<file path="config.mk">
export PLATFORM = ihp-sg13g2
export DESIGN_NAME = example_demixer
export DESIGN_NICKNAME = d
export VERILOG_FILES = /design/src/rtl/example_mix_pkg.sv /design/src/rtl/example_demix_map.sv /design/src/rtl/example_demixer.sv
export SDC_FILE = /design/constraint.sdc
export NUM_CORES = 1
export LEC_CHECK = 0
export BUFFER_PORTS_ARGS = -buffer_cell sg13g2_buf_2
export CAP_MARGIN = 20
export CELL_PAD_IN_SITES_DETAIL_PLACEMENT = 0
export CELL_PAD_IN_SITES_GLOBAL_PLACEMENT = 1
export CORE_MARGIN = 30
export CORE_UTILIZATION = 25
export CTS_BUF_LIST = sg13g2_buf_2 sg13g2_buf_4 sg13g2_buf_8
export CTS_CLUSTER_SIZE = 7
export DETAILED_ROUTE_END_ITERATION = 10
export PLACE_DENSITY = 0.54
export RECOVER_POWER = 25
export SLEW_MARGIN = 15
export SYNTH_ARGS = -nofsm -noshare
export SYNTH_HDL_FRONTEND = slang
export SYNTH_HIERARCHICAL = 1
export SYNTH_SLANG_ARGS = --single-unit
</file>
<file path="constraint.sdc">
create_clock -name clk -period 1.4 [get_ports clk]
set_input_delay 0 -clock clk [delete_from_list [all_inputs] [get_ports clk]]
set_output_delay 0 -clock clk [all_outputs]
set_load 0.01 [all_outputs]
</file>
<file path="src/rtl/example_mix_pkg.sv">
// example_mix_pkg: shared nibble-mix encoding used by both the mixer and demixer sides.
package example_mix_pkg;

    typedef logic [3:0] nibble_t;

    typedef struct packed {
        nibble_t a;
        nibble_t b;
    } pair_t;

    typedef enum logic {WAIT0, WAIT1} dmx_state_e;

    // A[0]/A[2] and A[1]/A[3] share a slot in beat0/beat1 respectively; same for B[2]/B[0], B[3]/B[1].
    localparam int POS_A_EVEN = 3;
    localparam int POS_A_ODD  = 1;
    localparam int POS_B_EVEN = 2;
    localparam int POS_B_ODD  = 0;

    function automatic nibble_t mix_beat0(input nibble_t a, input nibble_t b);
        nibble_t r;
        r             = '0;
        r[POS_A_EVEN] = a[0];
        r[POS_A_ODD]  = a[1];
        r[POS_B_EVEN] = b[2];
        r[POS_B_ODD]  = b[3];
        return r;
    endfunction

    function automatic nibble_t mix_beat1(input nibble_t a, input nibble_t b);
        nibble_t r;
        r             = '0;
        r[POS_A_EVEN] = a[2];
        r[POS_A_ODD]  = a[3];
        r[POS_B_EVEN] = b[0];
        r[POS_B_ODD]  = b[1];
        return r;
    endfunction

    function automatic pair_t demix(input nibble_t b0, input nibble_t b1);
        pair_t p;
        p.a = {b1[POS_A_ODD], b1[POS_A_EVEN], b0[POS_A_ODD], b0[POS_A_EVEN]};
        p.b = {b0[POS_B_ODD], b0[POS_B_EVEN], b1[POS_B_ODD], b1[POS_B_EVEN]};
        return p;
    endfunction

endpackage

</file>
<file path="src/rtl/example_demix_map.sv">
// example_demix_map: combinational beat0/beat1 -> {A, B} unscrambling.
module example_demix_map
    import example_mix_pkg::*;
(
    input  logic [3:0] b0_i,
    input  logic [3:0] b1_i,
    output logic [3:0] a_o,
    output logic [3:0] b_o
);

    pair_t p;

    assign p   = demix(b0_i, b1_i);
    assign a_o = p.a;
    assign b_o = p.b;

endmodule

</file>
<file path="src/rtl/example_demixer.sv">
// example_demixer: reassembles {A, B} pairs from a two-beat mixed nibble stream.
module example_demixer
    import example_mix_pkg::*;
#(
    parameter int CNT_W  = 8,
    parameter int PAIR_W = 16
) (
    input  logic              clk,
    input  logic              rst,
    input  logic              in_valid,
    output logic              in_ready,
    input  logic              in_sof,
    input  logic [3:0]        in_data,
    output logic              out_valid,
    input  logic              out_ready,
    output logic [3:0]        out_a,
    output logic [3:0]        out_b,
    output logic              sync_err,
    output logic [CNT_W-1:0]  err_cnt,
    output logic [PAIR_W-1:0] pair_cnt
);

    dmx_state_e        state_q, state_d;
    nibble_t           lo_q, lo_d, a_q, a_d, b_q, b_d, map_a, map_b;
    logic              vld_q, vld_d, err_q, err_d, xfer, load;
    logic [CNT_W-1:0]  cnt_q, cnt_d;
    logic [PAIR_W-1:0] pcnt_q, pcnt_d;

    example_demix_map u_map (
        .b0_i (lo_q),
        .b1_i (in_data),
        .a_o  (map_a),
        .b_o  (map_b)
    );

    // beat0 always has a home in lo_q; beat1 needs room in the output register
    always_comb begin
        in_ready = (state_q == WAIT0) || !vld_q || out_ready;
        xfer     = in_valid && in_ready;
        load     = xfer && (state_q == WAIT1) && !in_sof;
        err_d    = xfer && (in_sof == (state_q == WAIT1));
        state_d  = xfer ? (in_sof ? WAIT1 : WAIT0) : state_q;
        lo_d     = (xfer && in_sof) ? in_data : lo_q;
        a_d      = load ? map_a : a_q;
        b_d      = load ? map_b : b_q;
        vld_d    = load || (vld_q && !out_ready);
        cnt_d    = (err_d && !(&cnt_q)) ? cnt_q + 1'b1 : cnt_q;
        pcnt_d   = (vld_q && out_ready) ? pcnt_q + 1'b1 : pcnt_q;
    end

    always_ff @(posedge clk or posedge rst) begin
        if (rst) begin
            state_q <= WAIT0;
            lo_q    <= '0;
            a_q     <= '0;
            b_q     <= '0;
            vld_q   <= 1'b0;
            err_q   <= 1'b0;
            cnt_q   <= '0;
            pcnt_q  <= '0;
        end else begin
            state_q <= state_d;
            lo_q    <= lo_d;
            a_q     <= a_d;
            b_q     <= b_d;
            vld_q   <= vld_d;
            err_q   <= err_d;
            cnt_q   <= cnt_d;
            pcnt_q  <= pcnt_d;
        end
    end

    assign out_valid = vld_q;
    assign out_a     = a_q;
    assign out_b     = b_q;
    assign sync_err  = err_q;
    assign err_cnt   = cnt_q;
    assign pair_cnt  = pcnt_q;

endmodule

</file>
==> results of run 1 <==
routing by layer:
layer | part of all wire [%] | up-vias | GRT usage [%]
Metal2 | 53 | 526 | 6.599
Metal1 | - | 638 | -
Metal5 | 0 | - | 0
Metal4 | 0 | 0 | 0
Metal3 | 47 | 0 | 5.034
registers in the layout, summed over array words and instances (netlist names):
| name | count |
|---|---|
| err_cnt | 8 |
| lo_q | 4 |
| out_a | 4 |
| out_b | 4 |
| out_valid | 1 |
| pair_cnt | 16 |
| state_q | 1 |
| sync_err | 1 |
cell type report:
cell class | instances | area (um^2) | area share, %
multi-input combinational | 88 | 1085 | 29.17
timing repair buffer | 58 | 555.2 | 14.93
inverter | 6 | 32.66 | 0.8780
clock buffer | 9 | 130.6 | 3.512
sequential | 39 | 1911 | 51.37
clock inverter | 1 | 5.443 | 0.1463
worst max-delay path, stage by stage (launching register included):
cell      delay, ps
dfrbpq_1        230
nor2b_1         120
o21ai_1         320
nand3_1         210
mux2_1          170
power groups by stage:
stage	Sequential [mW]	Combinational (mW)	Clock [mW]
after floorplan	1.96	0.175	0
after global placement	1.94	0.427	0
after detailed placement	1.94	0.427	0
after CTS	1.93	0.434	0.511
after global routing	1.95	0.460	0.550
final	1.92	0.419	0.487
Yosys cell counts:
cell type / n / area share, %
dfrbpq_1: 39 / 61
inv_1: 6 / 1.0
buf_1: 12 / 2.8
nor3_2: 1 / 0.52
nand3_1: 9 / 2.6
nand2_1: 12 / 2.8
nor2_1: 1 / 0.23
and3_1: 2 / 0.82
and2_1: 4 / 1.2
nand2b_1: 1 / 0.29
xor2_1: 2 / 0.93
o21ai_1: 5 / 1.5
and4_1: 2 / 0.93
nor2b_1: 1 / 0.29
mux2_1: 16 / 9.3
or2_1: 1 / 0.29
nand4_1: 13 / 4.5
xnor2_1: 17 / 7.9
nor4_2: 1 / 0.70
cells by family after synthesis:
family / after synthesis / synth area share [%]
and+or+nand+nor: 48 / 15.20
buffers and inverters: 18 / 3.844
xor gates and xnor gates: 19 / 8.853
muxes: 16 / 9.319
DFF: 39 / 61.33
AOI/OAI and AO/OA: 5 / 1.456
path summary, 6_finish.rpt:
| path | startpoint | to | slack [ps] | depth (start not counted) |
|---|---|---|---|---|
| worst min register to register | pair_cnt[15]$_DFFE_PP0P_ | pair_cnt[15]$_DFFE_PP0P_ | 280 | 1 |
| max in group asynchronous | rst | pair_cnt[4]$_DFFE_PP0P_ | 840 | 4 |
| worst min-delay path | in_sof | out_valid$_DFF_PP0_ | 10 | 4 |
| worst max register to register | out_valid$_DFF_PP0_ | err_cnt[5]$_DFFE_PP0P_ | 240 | 4 |
| min in group asynchronous | rst | pair_cnt[1]$_DFFE_PP0P_ | 140 | 2 |
| worst max-delay path | out_valid$_DFF_PP0_ | err_cnt[5]$_DFFE_PP0P_ | 240 | 4 |
==> impl_metrics.sql, run 1 <==
INSERT INTO impl_metrics (metric_group, metric, value, unit) VALUES
('global_route', 'grt_first_pass_wirelength', '8726', 'um'),
('cts', 'cts_buffers', '9', ''),
('floorplan', 'fp.dieW', '171.6', 'um'),
('synthesis', 'synth_nets', '154', ''),
('global_route', 'grt_use_total', '2.870', '%'),
('placed_design', 'place.detailed.instances', '185', ''),
('drt', 'routed_length_on_metal4', '0', 'um'),
('floorplan', 'die_h', '171.6', 'um'),
('cts', 'clock_sinks', '39', ''),
('placed_design', 'dpl_cell_area', '3487', 'um^2'),
('final_layout', 'finish.instance_area', '3720', 'um^2'),
('global_route', 'grt_overflow', '0', ''),
('floorplan', 'floorplan.die_area', '29460', 'um^2'),
('setup_path', 'worstSetupPathType', 'reg2reg', ''),
('synthesis', 'synth.cell_area', '3115', 'um^2'),
('power', 'total_power', '2.829', 'mW'),
('setup_path', 'critPathLaunchType', 'register', ''),
('timing', 'worst_pin_slew', '369.8', 'ps'),
('cts', 'post_cts.resized_instances', '0', ''),
('final_layout', 'fin_cells', '201', ''),
('final_layout', 'drive_above_1_share', '27.36', '%'),
('final_layout', 'antenna-diode-count', '0', ''),
('cts', 'clkTransAtPathRegs', '40', 'ps'),
('synthesis', 'ys_ff_latch', '39', ''),
('timing', 'final_min_period_over_clock_period', '82.77', '%'),
('timing', 'setup_viol', '0', ''),
('cts', 'buffers_from_clock_root_to_sink_at_most', '2', ''),
('setup_path', 'worst_ep_arrival_time', '1270', 'ps'),
('global_route', 'grt_max_degree', '9', ''),
('timing', 'timing.slew.headroom', '85.25', '%'),
('status', 'status', 'completed', ''),
('final_layout', 'mostFrequentLayoutCells', 'buf_2 (44), dfrbpq_1 (39), xnor2_1 (17)', ''),
('floorplan', 'num_io_pins', '44', ''),
('floorplan', 'initial_utilization', '25.52', '%'),
('drt', 'drt_pre_antenna_iters', '2', ''),
('flow_run', 'maxCapViolCount', '0', ''),
('power', 'power_frac_comb', '14.8', '%'),
('setup_path', 'crit_path_max_fanout', '8', ''),
('synthesis', 'yosysSeqAreaShare', '61.33', '%'),
('cts', 'worst_skew_pair_later_pin_latency', '230', 'ps'),
('drt', 'ant_nets', '0', ''),
('final_layout', 'final_core_utilization', '30.47', '%'),
('timing', 'finalWorstSetupSlack', '241.3', 'ps'),
('drt', 'drtIter0Drc', '49', ''),
('floorplan', 'n_tap_cell', '0', ''),
('floorplan', 'core.rowCount', '29', ''),
('final_layout', 'final.fill_count', '821', ''),
('drt', 'post-route-drc-count', '0', ''),
('placed_design', 'placement.io_buffers', '43', ''),
('drt', 'drt-wirelength-per-cell', '29.63', 'um'),
('power', 'clock_share_of_power', '17.2', '%'),
('timing', 'drv_slew', '0', ''),
('final_layout', 'layout_commonest_cell', 'buf_2', ''),
('hold_path', 'hold_class', 'in2reg', ''),
('timing', 'unrepaired_setup_endpoints_after_global_routing', 'no', ''),
('drt', 'detailroute.via_count', '1164', ''),
('placed_design', 'pre_cts_ws', '251.6', 'ps'),
('timing', 'totalNegativeSetupSlack', '0', 'ps'),
('timing', 'final_period_minus_worst_setup_slack', '1159', 'ps'),
('drt', 'metal3_length', '2783', 'um'),
('cts', 'clock_tree_from_tritoncts', 'done', ''),
('timing', 'final.hold.worst_slack', '12.52', 'ps'),
('global_route', 'first_global_vias', '1231', ''),
('setup_path', 'worst_setup_path_end_kind', 'register', ''),
('power', 'internal-power', '2.264', 'mW'),
('timing', 'fmaxAchievable', '863.0', 'MHz'),
('synthesis', 'syn_avg_cell_area', '21.49', 'um^2'),
('power', 'power_switching_share', '19.95', '%'),
('power', 'power-per-cell-area', '760.5', 'nW/um^2'),
('synthesis', 'yosysWarningCount', '4', ''),
('power', 'power.sequential.fraction', '68.0', '%');
(Power assumes the default switching activity.)
==> run 2, diff against run 1 <==
==> constraint.sdc (replaced) <==
create_clock -name clk -period 1.1 [get_ports clk]
set_input_delay 0 -clock clk [delete_from_list [all_inputs] [get_ports clk]]
set_output_delay 0 -clock clk [all_outputs]
set_load 0.01 [all_outputs]
==> run 2 against run 1 <==
Flip-flop and latch count stayed put. Global-route usage is 0.098 points higher. Utilization is 1.0 points higher. Register-to-register slack worse by 150 ps. Wire length is 3.4% higher. Sequential share of layout area is 1.7 points lower. Cell count is 7.5% higher. Largest power group unchanged.
==> impl_metrics.sql, run 2 (same netlist as run 1, synthesis figures left out) <==
INSERT INTO impl_metrics (metric_group, metric, value, unit) VALUES
('status', 'status', 'completed', ''),
('global_route', 'grt_max_degree', '9', ''),
('power', 'vdd_drop_max', '6.526', 'mV'),
('cts', 'clock_tree_from_tritoncts', 'done', ''),
('placed_design', 'routabilityCongestion', '0.5137', ''),
('floorplan', 'n_tap_cell', '0', ''),
('final_layout', 'final_net_count', '226', ''),
('final_layout', 'layout_commonest_cell', 'buf_2', ''),
('power', 'p_switching', '0.7232', 'mW'),
('floorplan', 'num_io_pins', '44', ''),
('drt', 'routed_wl', '6157', 'um'),
('timing', 'final_min_period_over_clock_period', '91.25', '%'),
('timing', 'final_period_minus_worst_setup_slack', '1004', 'ps'),
('timing', 'final.hold.worst_slack', '25.31', 'ps'),
('final_layout', 'area_growth', '23.41', '%'),
('cts', 'clkTransAtPathRegs', '40', 'ps'),
('final_layout', 'drive_above_1_share', '26.85', '%'),
('floorplan', 'floorplan.die_area', '29460', 'um^2'),
('power', 'power-per-cell-area', '945.0', 'nW/um^2'),
('drt', 'routed_length_on_metal4', '28', 'um'),
('power', 'internal-power', '2.910', 'mW'),
('power', 'static-leakage-power', '541.9', 'nW'),
('global_route', 'grt_first_pass_wirelength', '9237', 'um'),
('cts', 'cts-htree-levels', '3', ''),
('drt', 'post-route-drc-count', '0', ''),
('timing', 'timing.slew.headroom', '90.45', '%'),
('global_route', 'grt_overflow', '0', ''),
('global_route', 'first_global_vias', '1339', ''),
('cts', 'clock_sinks', '39', ''),
('global_route', 'grt_use_total', '2.968', '%'),
('timing', 'setup_viol', '0', ''),
('setup_path', 'critPathLaunchType', 'register', ''),
('cts', 'worst_skew_pair_later_pin_latency', '230', 'ps'),
('final_layout', 'antenna-diode-count', '0', ''),
('timing', 'hold_violations', '0', ''),
('timing', 'totalNegativeSetupSlack', '0', 'ps'),
('power', 'power.sequential.fraction', '65.8', '%'),
('placed_design', 'placement.io_buffers', '43', ''),
('drt', 'drtIter0Drc', '77', ''),
('setup_path', 'worst_ep_arrival_time', '1120', 'ps'),
('setup_path', 'crit_path_max_fanout', '6', ''),
('timing', 'fmaxAchievable', '996.3', 'MHz'),
('timing', 'drv_slew', '0', ''),
('placed_design', 'detailed_place_hpwl', '4837', 'um'),
('cts', 'cts_buffers', '9', ''),
('global_route', 'antenna_violations_before_repair', '0', ''),
('drt', 'metal2_length', '3347', 'um'),
('power', 'power_switching_share', '19.90', '%'),
('final_layout', 'largest_reg_flops', '16', ''),
('drt', 'detailroute.via_count', '1229', ''),
('drt', 'drt_pre_antenna_iters', '4', ''),
('final_layout', 'mostFrequentLayoutCells', 'buf_2 (45), dfrbpq_1 (39), buf_1 (20)', ''),
('timing', 'fin_skew', '3.959', 'ps'),
('timing', 'unrepaired_setup_endpoints_after_global_routing', 'no', ''),
('floorplan', 'coreArea', '12210', 'um^2'),
('drt', 'route.detailed.vias_per_inst', '5.690', ''),
('cts', 'cts-root-buf', 'buf_4', ''),
('floorplan', 'initial_utilization', '25.52', '%'),
('drt', 'metal3_length', '2781', 'um'),
('timing', 'worst_pin_slew', '239.6', 'ps'),
('power', 'total_power', '3.633', 'mW'),
('drt', 'drt-wirelength-per-cell', '28.50', 'um'),
('power', 'clock_share_of_power', '17.1', '%'),
('drt', 'ant_nets', '0', ''),
('setup_path', 'worst_setup_path_end_kind', 'register', ''),
('flow_run', 'maxCapViolCount', '0', ''),
('setup_path', 'cp.required', '1210', 'ps'),
('timing', 'number_of_max_fanout_violations_in_the_final_report', '0', ''),
('hold_path', 'hold_class', 'in2reg', ''),
('cts', 'buffers_from_clock_root_to_sink_at_most', '2', ''),
('floorplan', 'core.rowCount', '29', ''),
('setup_path', 'worstSetupPathType', 'reg2reg', ''),
('floorplan', 'die_h', '171.6', 'um'),
('floorplan', 'fp.dieW', '171.6', 'um'),
('power', 'power_frac_comb', '17.1', '%');
[run 2: what timing repair did]
| item | CTS | global route |
|---|---|---|
| hold buffers | 6 | 0 |
| endpoints found under the hold margin | 11 | 0 |
| endpoints found under the setup margin | 0 | 3 |
| setup buffers | 0 | 2 |
| resized for setup | 0 | 1 |
[run 2: critical path, cell delays in order (launching register included)]
cell	delay [ps]
dfrbpq_1	200
nand4_1	120
buf_2	120
nor3_2	170
nand4_1	160
xnor2_1	110
[run 2: cell type report]
class                   instances  area (um^2)
clock inverters                 1        5.443
repair buffers                 73        680.4
inverters                       6        32.66
multi-input cells              88         1085
fillers                       805         8363
flip-flops and latches         39         1911
clock buffers                   9        130.6
[run 2: routing by layer]
| metal | global-route usage (%) | vias to the layer above | share of wire [%] |
|---|---|---|---|
| Metal1 | - | 663 | - |
| Metal3 | 4.794 | 10 | 45 |
| Metal4 | 0 | 0 | 0.45 |
| Metal2 | 7.353 | 556 | 54 |
| Metal5 | 0 | - | 0 |
[run 2: power by group through the flow]
stage	logic [mW]	registers [mW]	clock network, mW
after floorplan	0.223	2.49	0
after detailed placement	0.638	2.42	0
after global routing	0.694	2.42	0.700
after global placement	0.640	2.42	0
final	0.620	2.39	0.621
after CTS	0.650	2.40	0.648
[run 2: stage by stage]
stage | util, % | worst slack [ps] | instance area [um^2] | cells
floorplan | - | 8.118 | 3115 | 145
global route | 31.50 | 6.503 | 3845 | 216
global placement | 29.53 | 80.98 | 3605 | 198
CTS | 31.45 | 30.51 | 3839 | 214
detailed placement | 29.53 | 51.76 | 3605 | 198
finish | 31.50 | 96.28 | 3845 | 216
[run 2: final timing paths]
path | start | end | slack (ps) | depth (start not counted)
worst max-delay path | out_valid$_DFF_PP0_ | pair_cnt[12]$_DFFE_PP0P_ | 100 | 5
worst min-delay path | in_sof | out_valid$_DFF_PP0_ | 30 | 4
worst max register to register | out_valid$_DFF_PP0_ | pair_cnt[12]$_DFFE_PP0P_ | 100 | 5
max in group asynchronous | rst | pair_cnt[5]$_DFFE_PP0P_ | 450 | 4
worst min register to register | pair_cnt[15]$_DFFE_PP0P_ | pair_cnt[15]$_DFFE_PP0P_ | 280 | 1
min in group asynchronous | rst | pair_cnt[1]$_DFFE_PP0P_ | 90 | 2
==> run 3, diff against run 2 <==
==> constraint.sdc (replaced) <==
create_clock -name clk -period 1 [get_ports clk]
set_input_delay 0 -clock clk [delete_from_list [all_inputs] [get_ports clk]]
set_output_delay 0 -clock clk [all_outputs]
set_load 0.01 [all_outputs]
==> run 3 against run 2 <==
Cell count grew 8.3%. Non-clock buffer count up 14. Worst setup slack lost 54 ps. Critical path type unchanged. First-iteration DRC count is 39% lower. Sequential power up 10%. Largest power group unchanged. Design area is 5.1% higher. Via count is 4.2% higher. Flip-flop and latch count is the same. Wire length increased by 3.6%. Count of clock-buffer cells in the layout up 4. Critical path depth unchanged. Combinational power grew 18%.
==> impl_metrics.sql, run 3 (same netlist as run 1, synthesis figures left out) <==
INSERT INTO impl_metrics (metric_group, metric, value, unit) VALUES
('drt', 'post-route-drc-count', '0', ''),
('timing', 'setup_viol', '0', ''),
('power', 'vdd_drop_max', '8.361', 'mV'),
('floorplan', 'fp.dieW', '171.6', 'um'),
('power', 'total_power', '4.146', 'mW'),
('cts', 'buffers_from_clock_root_to_sink_at_most', '2', ''),
('drt', 'route.detailed.vias_per_inst', '5.474', ''),
('power', 'power-per-cell-area', '1026', 'nW/um^2'),
('setup_path', 'critPathLaunchType', 'register', ''),
('setup_path', 'worst_ep_arrival_time', '1070', 'ps'),
('timing', 'unrepaired_setup_endpoints_after_global_routing', 'yes', ''),
('setup_path', 'crit_path_max_fanout', '4', ''),
('setup_path', 'worst_setup_path_end_kind', 'register', ''),
('timing', 'fin_skew', '2.294', 'ps'),
('final_layout', 'area_growth', '29.76', '%'),
('floorplan', 'die_h', '171.6', 'um'),
('global_route', 'first_global_vias', '1392', ''),
('status', 'status', 'completed', ''),
('drt', 'drtIter0Drc', '47', ''),
('final_layout', 'final_net_count', '240', ''),
('timing', 'number_of_max_fanout_violations_in_the_final_report', '0', ''),
('cts', 'clock_sinks', '39', ''),
('drt', 'drt-wirelength-per-cell', '27.25', 'um'),
('placed_design', 'detailed_place_hpwl', '4960', 'um'),
('floorplan', 'floorplan.die_area', '29460', 'um^2'),
('drt', 'detailroute.via_count', '1281', ''),
('setup_path', 'cp.required', '1120', 'ps'),
('final_layout', 'mostFrequentLayoutCells', 'buf_2 (49), dfrbpq_1 (34), buf_1 (30)', ''),
('final_layout', 'final_core_utilization', '33.12', '%'),
('global_route', 'grt_first_pass_wirelength', '9633', 'um'),
('global_route', 'grt_overflow', '0', ''),
('timing', 'final_min_period_over_clock_period', '95.78', '%'),
('global_route', 'grt_use_total', '3.144', '%'),
('timing', 'hold_violations', '0', ''),
('drt', 'routed_length_on_metal4', '10', 'um'),
('timing', 'final_period_minus_worst_setup_slack', '957.8', 'ps'),
('placed_design', 'placement.io_buffers', '43', ''),
('drt', 'metal3_length', '2869', 'um'),
('drt', 'ant_nets', '0', ''),
('final_layout', 'largest_reg_flops', '16', ''),
('floorplan', 'n_tap_cell', '0', ''),
('cts', 'cts_buffers', '9', ''),
('cts', 'clkTransAtPathRegs', '40', 'ps'),
('floorplan', 'num_io_pins', '44', ''),
('cts', 'worst_skew_pair_later_pin_latency', '230', 'ps'),
('final_layout', 'final.fill_count', '815', ''),
('setup_path', 'timing.critical_path.slowest_stage_cell', 'dfrbpq_2', ''),
('flow_run', 'maxCapViolCount', '0', ''),
('drt', 'routed_wl', '6377', 'um'),
('floorplan', 'core.rowCount', '29', ''),
('timing', 'finalWorstSetupSlack', '42.24', 'ps'),
('setup_path', 'cpPeakStageDelay', '190', 'ps'),
('timing', 'worst_pin_slew', '208.2', 'ps'),
('cts', 'cts-root-buf', 'buf_4', ''),
('drt', 'metal2_length', '3497', 'um'),
('final_layout', 'layout_commonest_cell', 'buf_2', ''),
('hold_path', 'hold_class', 'in2async', ''),
('cts', 'clock_tree_from_tritoncts', 'done', ''),
('placed_design', 'pre_cts_ws', '30.10', 'ps'),
('floorplan', 'coreArea', '12210', 'um^2'),
('timing', 'drv_slew', '0', ''),
('drt', 'drt_pre_antenna_iters', '3', ''),
('timing', 'timing.slew.headroom', '91.70', '%'),
('setup_path', 'worstSetupPathType', 'reg2reg', ''),
('setup_path', 'cp_cell_sequence', 'nand4_1, buf_4, nor4_2, nand3_1, xnor2_1', ''),
('power', 'static-leakage-power', '528.5', 'nW'),
('global_route', 'antenna_violations_before_repair', '0', ''),
('placed_design', 'routabilityCongestion', '0.4970', ''),
('timing', 'totalNegativeSetupSlack', '0', 'ps'),
('final_layout', 'drive_above_1_share', '30.77', '%'),
('cts', 'cts-htree-levels', '3', ''),
('final_layout', 'antenna-diode-count', '0', ''),
('floorplan', 'initial_utilization', '25.52', '%'),
('timing', 'fmaxAchievable', '1044', 'MHz'),
('global_route', 'grt_max_degree', '9', '');
[run 3: layout make-up]
| type | count | area, um^2 | share of cell area (%) |
|---|---|---|---|
| Sequential cell | 39 | 1920 | 47.49 |
| Multi-Input combinational cell | 88 | 1096 | 27.11 |
| Clock inverter | 1 | 5.443 | 0.1347 |
| Clock buffer | 13 | 166.9 | 4.129 |
| Timing Repair Buffer | 87 | 821.9 | 20.33 |
| Inverter | 6 | 32.66 | 0.8079 |
[run 3: metrics by stage]
step | cell area, um^2 | std cells | hold slack, ps
6_report | 4042 | 234 | 117.4
5_1_grt | 4042 | 234 | 115.9
4_1_cts | 4033 | 231 | 0.7595
3_5_place_dp | 3747 | 210 | 206.2
3_3_place_gp | 3747 | 210 | 205.8
2_1_floorplan | 3121 | 145 | 100.8
[run 3: routing by layer]
metal   up-vias  part of all wire [%]  track usage (%)
Metal2      579                    55            7.737
Metal4        0                  0.16                0
Metal5        -                     0                0
Metal1      700                     -                -
Metal3        2                    45            5.118
[run 3: repair_timing]
action	4_1_cts	5_1_grt
endpoints found under the hold margin	11	1
setup buffers	0	2
hold buffers	7	1
resized for setup	0	9
endpoints found under the setup margin	0	7
[run 3: critical path, delay by kind of cell, from the launching register on]
kind / cells / cell delay, ps
XOR/XNOR: 1 / 110
buffers and inverters: 1 / 110
flip-flops: 1 / 190
AND/OR/NAND/NOR: 3 / 430
[run 3: worst paths after layout]
kind                                           from                  endpoint  slack [ps]  cells past startpoint
max                         pair_cnt[0]$_DFFE_PP0P_  pair_cnt[15]$_DFFE_PP0P_          40                      5
max reg2reg                 pair_cnt[0]$_DFFE_PP0P_  pair_cnt[15]$_DFFE_PP0P_          40                      5
min                                             rst  pair_cnt[10]$_DFFE_PP0P_         120                      2
max in group asynchronous                       rst    err_cnt[3]$_DFFE_PP0P_         390                      4
min in group clk                          out_ready       out_valid$_DFF_PP0_         210                      4
min reg2reg                pair_cnt[15]$_DFFE_PP0P_  pair_cnt[15]$_DFFE_PP0P_         270                      1
[run 3: where the power goes]
part / switching, mW / internal, mW
clock network: 0.367 / 0.409
logic: 0.346 / 0.386
registers: 0.115 / 2.52
